===== config.mk =====
export PLATFORM = asap7
export DESIGN_NAME = mem_arbiter
export DESIGN_NICKNAME = d
export VERILOG_FILES = /design/src/rtl/cpu_pkg.sv /design/src/rtl/mem_arbiter.sv
export SDC_FILE = /design/constraint.sdc
export NUM_CORES = 1
export LEC_CHECK = 0
export BUFFER_PORTS_ARGS = -buffer_cell BUFx3_ASAP7_75t_R
export CAP_MARGIN = 20
export CORE_MARGIN = 1
export CORE_UTILIZATION = 46
export CORNER = TC
export CTS_BUF_LIST = BUFx16f_ASAP7_75t_R
export DETAILED_ROUTE_END_ITERATION = 10
export PLACE_DENSITY_LB_ADDON = 0.3
export SLEW_MARGIN = 20
export SYNTH_ARGS = -nofsm -noshare
export SYNTH_HDL_FRONTEND = slang
export SYNTH_SLANG_ARGS = --single-unit

===== constraint.sdc =====
# times in ps, capacitances in fF
create_clock -name clk -period 560 [get_ports clk]
set_input_delay 84 -clock clk [delete_from_list [all_inputs] [get_ports clk]]
set_output_delay 84 -clock clk [all_outputs]
set_load 2 [all_outputs]

===== src/rtl/cpu_pkg.sv =====
// ============================================================================
//  cpu_pkg
//  Shared types and constants for the CPU memory-side blocks.
//  Revision: 1.0
// ============================================================================
`default_nettype none

package cpu_pkg;

    localparam int unsigned c_mem_lat_dflt = 2;
    localparam int unsigned c_aw_dflt      = 16;
    localparam int unsigned c_dw_dflt      = 16;

    // Requester identifiers held in the grant latch
    localparam logic REQ_IF = 1'b0;
    localparam logic REQ_D  = 1'b1;

    typedef enum logic [1:0] {
        IDLE  = 2'd0,
        ISSUE = 2'd1,
        WAIT  = 2'd2,
        DONE  = 2'd3
    } arb_state_e;

endpackage

`default_nettype wire


===== src/rtl/mem_arbiter.sv =====
// ============================================================================
//  mem_arbiter
//  Shares one memory port between instruction fetch and data access.
//  Revision: 1.0
// ============================================================================
`default_nettype none

module mem_arbiter
    import cpu_pkg::*;
#(
    parameter int unsigned MEM_LAT = c_mem_lat_dflt,
    parameter int unsigned AW      = c_aw_dflt,
    parameter int unsigned DW      = c_dw_dflt
) (
    input  logic          clk,
    input  logic          rst,
    input  logic          if_req,
    input  logic [AW-1:0] if_addr,
    output logic [DW-1:0] if_rdata,
    output logic          if_ack,
    input  logic          d_re,
    input  logic          d_we,
    input  logic [AW-1:0] d_addr,
    input  logic [DW-1:0] d_wdata,
    output logic [DW-1:0] d_rdata,
    output logic          d_ack,
    output logic          mem_en,
    output logic          mem_we,
    output logic [AW-1:0] mem_addr,
    output logic [DW-1:0] mem_wdata,
    input  logic [DW-1:0] mem_rdata,
    input  logic          hlt,
    output logic          stall
);

    localparam logic [3:0] c_cnt_last = 4'(MEM_LAT - 1);

    arb_state_e    r_state;
    arb_state_e    w_state_nxt;
    logic [3:0]    r_cnt;
    logic [3:0]    w_cnt_nxt;
    logic          r_gnt;
    logic          r_we;
    logic [AW-1:0] r_addr;
    logic [DW-1:0] r_wdata;
    logic [DW-1:0] r_if_rdata;
    logic [DW-1:0] r_d_rdata;

    logic          w_if_ok;
    logic          w_d_ok;
    logic          w_pick;
    logic          w_grant;
    logic          w_capture;
    logic          w_issue;
    logic          w_done;

    always_comb begin
        w_if_ok     = if_req & ~hlt;
        w_d_ok      = d_re | d_we;
        // Data wins unless it also won the previous grant and fetch is waiting
        w_pick      = (w_d_ok && !(w_if_ok && r_gnt == REQ_D)) ? REQ_D : REQ_IF;
        w_state_nxt = r_state;
        w_cnt_nxt   = r_cnt;
        w_grant     = 1'b0;
        w_capture   = 1'b0;
        case (r_state)
            IDLE: begin
                if (w_if_ok || w_d_ok) begin
                    w_grant     = 1'b1;
                    w_state_nxt = ISSUE;
                end
            end
            ISSUE: begin
                w_cnt_nxt   = 4'd0;
                w_state_nxt = WAIT;
            end
            WAIT: begin
                if (r_cnt == c_cnt_last) begin
                    w_capture   = 1'b1;
                    w_state_nxt = DONE;
                end else begin
                    w_cnt_nxt = r_cnt + 4'd1;
                end
            end
            DONE: begin
                w_state_nxt = IDLE;
            end
            default: begin
                w_state_nxt = IDLE;
            end
        endcase
    end

    always_ff @(posedge clk) begin
        if (rst) begin
            r_state    <= IDLE;
            r_cnt      <= 4'd0;
            r_gnt      <= REQ_IF;
            r_we       <= 1'b0;
            r_addr     <= '0;
            r_wdata    <= '0;
            r_if_rdata <= '0;
            r_d_rdata  <= '0;
        end else begin
            r_state <= w_state_nxt;
            r_cnt   <= w_cnt_nxt;
            if (w_grant) begin
                r_gnt   <= w_pick;
                r_we    <= (w_pick == REQ_D) & d_we;
                r_addr  <= (w_pick == REQ_D) ? d_addr : if_addr;
                r_wdata <= d_wdata;
            end
            if (w_capture && !r_we) begin
                if (r_gnt == REQ_D) begin
                    r_d_rdata <= mem_rdata;
                end else begin
                    r_if_rdata <= mem_rdata;
                end
            end
        end
    end

    // Outputs are forced quiet while reset is held, independent of state
    assign w_issue   = (r_state == ISSUE) & ~rst;
    assign w_done    = (r_state == DONE) & ~rst;

    assign mem_en    = w_issue;
    assign mem_we    = w_issue & r_we;
    assign mem_addr  = w_issue ? r_addr : '0;
    assign mem_wdata = w_issue ? r_wdata : '0;

    assign if_ack    = w_done & (r_gnt == REQ_IF);
    assign d_ack     = w_done & (r_gnt == REQ_D);
    assign if_rdata  = rst ? '0 : r_if_rdata;
    assign d_rdata   = rst ? '0 : r_d_rdata;

    assign stall     = (if_req & ~if_ack & ~hlt) | ((d_re | d_we) & ~d_ack);

endmodule

`default_nettype wire

==> results of run 1 <==
-- power groups by stage --
stage	sequential, mW	combinational (mW)	clock [mW]
floorplan	0.186	0.0736	0
global placement	0.190	0.0808	0
detailed placement	0.189	0.0817	0
CTS	0.186	0.0820	0.183
global route	0.187	0.0860	0.189
finish	0.186	0.0820	0.182
-- cells by family after synthesis --
logic type	synth area share
AOI/OAI and AO/OA	0.241
buffers and inverters	0.121
DFF	0.385
and+or+nand+nor	0.252
-- layer usage --
| layer | vias to the layer above | share of wire |
|---|---|---|
| M7 | - | 0 |
| M6 | 0 | 0 |
| M5 | 0 | 0.052 |
| M4 | 72 | 0.13 |
| M3 | 300 | 0.44 |
| M2 | 2174 | 0.38 |
| M1 | 1673 | - |
-- final cells by class --
type / instances / area, sq um / share of cell area
repair buffers: 142 / 12.4 / 0.182
clock buffers: 9 / 2.89 / 0.0424
well taps: 80 / 2.33 / 0.0343
multi-input cells: 250 / 26.9 / 0.395
clock inverters: 6 / 0.437 / 0.00643
inverters: 46 / 2.10 / 0.0308
flip-flops and latches: 72 / 21.0 / 0.308
-- final timing paths --
kind                                 from         to  slack (ps)
worst max-delay path                r_gnt      stall         146
worst min-delay path            r_addr[8]  r_addr[8]          64
worst max register to register      r_gnt  r_addr[3]         188
worst min register to register  r_addr[8]  r_addr[8]          64
-- cell usage after synthesis (7+ instances only) --
| library cell | count | area share |
|---|---|---|
| NOR2x1 | 67 | 0.11 |
| AND5x1 | 34 | 0.073 |
| BUFx3 | 12 | 0.019 |
| BUFx6f | 7 | 0.019 |
| AOI221x1 | 16 | 0.060 |
| NAND2x1 | 19 | 0.030 |
| AO21x1 | 19 | 0.030 |
| AO21x2 | 31 | 0.058 |
| OA211x2 | 34 | 0.073 |
| BUFx2 | 18 | 0.024 |
| INVx1 | 43 | 0.035 |
| DFFHQNx1 | 72 | 0.39 |
-- worst reg2reg max path, delay by kind of cell, from the launching register on --
kind                   cells  stage delay [ps]
AO/OA/AOI/OAI              3              128
buffers and inverters      2              109
flip-flops                 1              114
-- flip-flops by register name (all words and copies together) (netlist names) --
| name | cells |
|---|---|
| r_cnt | 4 |
| r_we | 1 |
| r_wdata | 16 |
| r_if_rdata | 16 |
| r_addr | 16 |
| r_gnt | 1 |
| r_d_rdata | 16 |
| r_state | 2 |
-- per-stage QoR --
stage	util	hold slack (ps)	power [mW]	cell area (sq um)
3_3_place_gp	0.552	63.7	0.271	64.7
5_1_grt	0.581	65.4	0.462	68.1
2_1_floorplan	-	61.2	0.259	54.5
4_1_cts	0.581	64.6	0.451	68.1
3_5_place_dp	0.552	62.8	0.271	64.7
6_report	0.581	64.1	0.450	68.1
==> impl_metrics.json, run 1 <==
{
  "status": "finished clean",
  "hpwl_um": 857,
  "htree_levels": 3,
  "dieWidth_um": 12.9,
  "gr-max-usage-layer": "M2",
  "reg2reg_depth": 5,
  "syn-num-nets": 481,
  "yosys_warnings": 1,
  "nets": 591,
  "clk_latency_ps": 47,
  "clockBufferDepth": 2,
  "dp.cells": 590,
  "finalCriticalPeriod_ps": 414,
  "rows": 40,
  "ant_nets": 0,
  "grt_usage": 0.0892,
  "clk_pin_slew_ps": 11,
  "m4_length_um": 156,
  "tightest_slew_ps": 244,
  "wl_per_cell_um": 2.00,
  "worst-path-stages": 4,
  "portBuffers": 138,
  "nFillCells": 607,
  "cp_slowest_cell": "DFFHQNx1",
  "fp.dieArea_sq_um": 166,
  "setup_viol": 0,
  "power_frac_seq": 0.413,
  "drv_cap": 0,
  "ys.flop_type": "DFFHQNx1",
  "grt_pass1_wl_mm": 1.91,
  "vias": 4219,
  "fmax_ghz": 2.41,
  "tns_ps": 0,
  "fin_cells": 605,
  "async_flop_share": 0,
  "p_int_mw": 0.325,
  "m2_length_um": 465,
  "io_pins": 139,
  "yosysSeqAreaShare": 0.385,
  "ir_drop_v": 0.00347,
  "setup_ws_ps": 146,
  "numCtsBuffers": 9,
  "cts-root-buf": "BUFx16f",
  "cp.required_ps": 476,
  "path_buf_inv": 2,
  "clkPwrFrac": 0.404,
  "final_cell_mix": "142 x BUFx3, 72 x DFFHQNx1, 67 x NOR2x1",
  "syn_area_sq_um": 54.5,
  "clock-sinks": 72,
  "use_m4": 0.0450,
  "worstHoldPathType": "reg2reg",
  "grt_overflow_total": 0,
  "hold_depth": 1,
  "syn_avg_cell_area_sq_um": 0.133,
  "end_kind": "primary output",
  "skew_ps": 3.33,
  "grt_max_degree": 42,
  "rsz0062_at_grt": "false",
  "cp_top_family": "flip-flops",
  "p_leak_nw": 66.0,
  "gp_routability_congestion": 0.544,
  "tritoncts": "done",
  "relSlewSlack": 0.237,
  "arrival_ps": 330,
  "core_area_sq_um": 117,
  "combPwrFrac": 0.182,
  "cts_setup_buffers": 0,
  "hold_buffers": 0,
  "hold_violations": 0,
  "grt.m3_usage": 0.155,
  "swShare": 0.278,
  "slew_violations": 0,
  "area_growth_syn_to_layout_pct": 24.9,
  "worstSetupStartpointType": "flop",
  "wl_mm": 1.21,
  "post-place-ws_ps": 194,
  "die_y_um": 12.9,
  "final_common_cell": "BUFx3",
  "avgViaCountPerCell": 6.97,
  "start_util": 0.465,
  "worstPathCellList": "INVx3 > OR4x1 > AO32x1 > BUFx3",
  "ys_seq_elements": 72,
  "power.density_nw_per_um2": 6610,
  "drive_gt1_frac": 0.442,
  "wl_m3_um": 528,
  "cp_max_fo": 21,
  "synthCells": 411,
  "period_share": 0.740,
  "cts_resized": 0,
  "cpPeakStageDelay_ps": 114,
  "gr-usage-m2": 0.202,
  "grt_pass1_vias": 4024,
  "synth_cell_types": 32,
  "drt_iter0_markers": 100,
  "critical_path_class": "reg2out",
  "drt-pass1-iter-count": 3,
  "diodes": 0,
  "drc": 0,
  "power.switching_mw": 0.125
}
Note: power is estimated with default switching activity, not from simulation.
==> inputs of run 2 (changes only) <==
Settings changed: ABC_AREA set to 1.
Clock period 560 ps to 430 ps, I/O delays scaled along.
==> run 2 against run 1 <==
Area after synthesis up 15%. Wire length down 0.49%. Critical endpoint is now mem_addr[13]. Utilization rose by 0.39 points. Critical path type unchanged. First-iteration DRC count shrank 59%. Final area is 13% higher. Clock skew grew 0.82 ps. Non-clock buffer count increased by 2. Worst setup slack worse by 60 ps. Die area grew 13%. Clock power is 28% higher. Largest power group unchanged. Sequential share of layout area down 3.5 points. Worst hold slack got worse by 25 ps.
==> impl_metrics.json, run 2 <==
{
  "numCtsBuffers": 9,
  "rows": 42,
  "hold_depth": 3,
  "hold_buffers": 0,
  "finalCriticalPeriod_ps": 344,
  "ys_seq_elements": 72,
  "end_kind": "primary output",
  "whs_ps": 38.7,
  "worstHoldPathType": "in2reg",
  "area_growth_syn_to_layout_pct": 22.6,
  "cp_max_fo": 19,
  "min_to": "r_addr[1]",
  "final_common_cell": "BUFx3",
  "rsz0062_at_grt": "false",
  "cp.required_ps": 366,
  "arrival_ps": 280,
  "vias": 4388,
  "wl_mm": 1.21,
  "r2r-start": "r_cnt[1]",
  "synth_common_cells": "84 x AOI21x1, 72 x DFFHQNx1, 60 x INVx1",
  "die_y_um": 13.7,
  "syn-num-nets": 557,
  "hpwl_um": 922,
  "rrSetupSlack_ps": 131,
  "tritoncts": "done",
  "grt_usage": 0.0809,
  "power.density_nw_per_um2": 8280,
  "tns_ps": 0,
  "reg2reg_depth": 6,
  "yosys-top-cells-area": "DFFHQNx1 33%, AOI21x1 16%, OAI21x1 9.7%",
  "period_share": 0.800,
  "drt_iter0_markers": 41,
  "yosys_warnings": 1,
  "dp.cells": 675,
  "hold_violations": 0,
  "setup_viol": 0,
  "clk_pin_slew_ps": 11,
  "placed_area_sq_um": 73.7,
  "async_flop_share": 0,
  "nets": 672,
  "grt_pass1_wl_mm": 2.02,
  "synthCells": 487,
  "yosysSeqAreaShare": 0.334,
  "cts_resized": 0,
  "clock-sinks": 72,
  "final_cell_mix": "142 x BUFx3, 84 x AOI21x1, 71 x DFFHQNx1",
  "clockBufferDepth": 2,
  "portBuffers": 138,
  "avgViaCountPerCell": 6.35,
  "synth_top_area_cell": "DFFHQNx1",
  "wl_m3_um": 573,
  "fin_cells": 691,
  "relSlewSlack": 0.297,
  "fmax_ghz": 2.91,
  "io_pins": 139,
  "ys.flop_type": "DFFHQNx1",
  "ant_nets": 0,
  "m4_length_um": 124,
  "drive_gt1_frac": 0.316,
  "skew_ps": 4.15,
  "rr_endpoint": "r_d_rdata[7]",
  "tightest_slew_ps": 225,
  "grt_overflow_total": 0,
  "critical_path_class": "reg2out",
  "synth_most_common_cell": "AOI21x1",
  "p_leak_nw": 71.7,
  "status": "finished clean",
  "cts-root-buf": "BUFx16f",
  "clk_latency_ps": 48,
  "drc": 0,
  "cts_setup_buffers": 0,
  "fin_area_sq_um": 77.0,
  "core_area_sq_um": 132,
  "diodes": 0,
  "synth_top_area_frac": 0.334,
  "dieWidth_um": 13.7,
  "drt-pass1-iter-count": 4,
  "grt_max_degree": 51,
  "synth_cell_types": 28,
  "drv_cap": 0,
  "m2_length_um": 437,
  "start_util": 0.477,
  "htree_levels": 3,
  "fp.dieArea_sq_um": 187,
  "syn_area_sq_um": 62.8,
  "slew_violations": 0,
  "gp_routability_congestion": 0.536,
  "syn_avg_cell_area_sq_um": 0.129,
  "ir_drop_v": 0.00419,
  "worstSetupStartpointType": "flop",
  "grt_pass1_vias": 4376,
  "wl_per_cell_um": 1.75,
  "min_from": "if_addr[1]"
}
==> run 2: report_power, final <==
| group | leakage (nW) | switching [mW] | internal (mW) | total, mW |
|---|---|---|---|---|
| clock | 4.94 | 0.0862 | 0.147 | 0.233 |
| sequential | 16.1 | 0.0139 | 0.232 | 0.246 |
| combinational | 50.7 | 0.103 | 0.0552 | 0.158 |
| total | 71.7 | 0.203 | 0.434 | 0.637 |
==> run 2: worst max-delay path by stage <==
stage | startpoint | end | slack [ps]
floorplan | r_state[0] | mem_wdata[12] | 159
finish | r_state[1] | mem_addr[13] | 86
global route | r_state[1] | mem_addr[13] | 77
global placement | rst | stall | 106
CTS | r_state[1] | mem_addr[10] | 87
detailed placement | rst | stall | 103
==> run 2: critical path, cell delays in order (launching register included) <==
cell	delay, ps
DFFHQNx1	64
INVx2	23
NOR2x1	71
AND3x1	48
BUFx3	22
==> run 2: layout make-up <==
| cell class | instances | area (sq um) |
|---|---|---|
| clock buffers | 9 | 2.89 |
| clock inverters | 7 | 0.394 |
| fillers | 682 | 54.7 |
| inverters | 66 | 3.11 |
| multi-input cells | 309 | 34.4 |
| flip-flops and latches | 72 | 21.0 |
| well taps | 84 | 2.45 |
| repair buffers | 144 | 12.7 |
==> run 2: cells by family after synthesis <==
| group | synth area share |
|---|---|
| AOI/OAI and AO/OA | 0.293 |
| and+or+nand+nor | 0.255 |
| buffers and inverters | 0.118 |
| DFF | 0.334 |
==> run 2: routing by layer <==
metal	vias to the layer above	share of wire	track usage
M1	1810	-	-
M2	2270	0.36	0.169
M3	232	0.47	0.150
M4	76	0.10	0.0393
M5	0	0.060	0.0399
M6	0	0	0
M7	-	0	0
==> run 2: through the flow <==
stage / power, mW / utilization / worst slack [ps]
2_1_floorplan: 0.388 / - / 159
3_3_place_gp: 0.408 / 0.560 / 106
3_5_place_dp: 0.410 / 0.560 / 103
4_1_cts: 0.640 / 0.585 / 86.6
5_1_grt: 0.656 / 0.585 / 76.6
6_report: 0.637 / 0.585 / 85.9
==> inputs of run 3 (changes only) <==
Settings changed: ABC_AREA 1 to 0.
Clock period 430 ps to 320 ps, I/O delays scaled along.
==> run 3 against run 2 <==
Die area fell by 11%. Clock skew is 0.66 ps lower. Count of clock-buffer cells in the layout unchanged. Via count decreased by 3.5%. Utilization is 0.81 points higher. Register-to-register slack worse by 85 ps. Final cell count shrank 11%. Wire length barely moved. Power up 27%. Final area fell by 9.7%. Largest cell class unchanged.
==> impl_metrics.json, run 3 (synthesis results as in run 1) <==
{
  "status": "finished clean",
  "clockBufferDepth": 2,
  "wl_m3_um": 536,
  "worstSetupStartpointType": "flop",
  "wl_per_cell_um": 1.96,
  "avgViaCountPerCell": 6.90,
  "io_pins": 139,
  "drv_cap": 0,
  "setup_ws_ps": 7.76,
  "relSlewSlack": 0.530,
  "post-place-ws_ps": 38.4,
  "grt_pass1_vias": 4102,
  "rows": 40,
  "dieWidth_um": 12.9,
  "drc": 0,
  "routed.top_layer": "M5",
  "setup_viol": 0,
  "hold_buffers": 0,
  "drive_gt1_frac": 0.455,
  "clock-sinks": 72,
  "die_y_um": 12.9,
  "diodes": 0,
  "power.density_nw_per_um2": 11700,
  "arrival_ps": 264,
  "worstHoldPathType": "in2reg",
  "p_leak_nw": 68.2,
  "tritoncts": "done",
  "drt-pass1-iter-count": 3,
  "skew_ps": 3.50,
  "slew_violations": 0,
  "grt_overflow_total": 0,
  "rsz0062_at_grt": "false",
  "start_util": 0.465,
  "m4_length_um": 163,
  "cp.required_ps": 272,
  "finalCriticalPeriod_ps": 312,
  "hpwl_um": 878,
  "ir_drop_v": 0.00565,
  "fp.dieArea_sq_um": 166,
  "grt_pass1_wl_mm": 1.91,
  "final_cell_mix": "146 x BUFx3, 70 x DFFHQNx1, 67 x NOR2x1",
  "area_growth_syn_to_layout_pct": 27.4,
  "core_area_sq_um": 117,
  "htree_levels": 3,
  "clk_latency_ps": 47,
  "tightest_slew_ps": 150,
  "nets": 599,
  "grt_usage": 0.0877,
  "clk_pin_slew_ps": 11,
  "drt_iter0_markers": 94,
  "hold_violations": 0,
  "cp_max_fo": 22,
  "portBuffers": 138,
  "fmax_ghz": 3.20,
  "placed_area_sq_um": 65.6,
  "cts_setup_buffers": 0,
  "nFillCells": 626,
  "gp_routability_congestion": 0.546,
  "period_share": 0.976,
  "numCtsBuffers": 9,
  "vias": 4236,
  "end_kind": "primary output",
  "final_common_cell": "BUFx3",
  "grt_max_degree": 40,
  "ant_nets": 0,
  "cts-root-buf": "BUFx16f",
  "m2_length_um": 458,
  "tns_ps": 0,
  "wl_mm": 1.21,
  "fin_area_sq_um": 69.5,
  "critical_path_class": "reg2out"
}
-- run 3: cell type report --
type | instances | area, sq um | area share
clock buffer | 9 | 2.89 | 0.0416
clock inverter | 7 | 0.904 | 0.0130
inverter | 46 | 2.10 | 0.0302
multi-input combinational | 250 | 26.9 | 0.387
sequential | 72 | 21.0 | 0.303
tap | 80 | 2.33 | 0.0336
timing repair buffer | 150 | 13.3 | 0.192
-- run 3: final timing paths --
| kind | slack, ps | to | from | cells past startpoint |
|---|---|---|---|---|
| max reg2reg | 46 | r_if_rdata[5] | r_cnt[0] | 5 |
| min | 22 | r_addr[13] | rst | 2 |
| max | 8 | mem_addr[2] | r_state[1] | 5 |
| min reg2reg | 64 | r_addr[6] | r_addr[6] | 1 |
-- run 3: critical path, stage by stage, from the launching register on --
cell	delay, ps
DFFHQNx2	73
INVx4	16
OR3x1	35
BUFx4f	38
NOR2x1	20
BUFx3	23
-- run 3: through the flow --
step,hold slack [ps],power (mW),std cells,util
finish,22.2,0.812,614,0.593
CTS,21.4,0.816,614,0.592
floorplan,61.2,0.454,411,-
detailed placement,62.9,0.479,598,0.560
global placement,63.4,0.478,598,0.560
global route,23.5,0.833,614,0.593
-- run 3: report_power, final --
group          internal [mW]  total (mW)  switching, mW  leakage (nW)
sequential             0.303       0.322         0.0195          16.2
combinational         0.0706       0.151         0.0808          46.5
clock                  0.206       0.338          0.133          5.45
-- run 3: metal layers --
layer,vias to the layer above,global-route usage
M2,2176,0.191
M3,301,0.159
M6,0,0
M4,69,0.0515
M7,-,0
M5,0,0.0315
M1,1690,-
-- run 3: what timing repair did --
action | in CTS | in global routing
gates resized for setup | 1 | 3
endpoints found under the setup margin | 22 | 21
cloned | 0 | 0
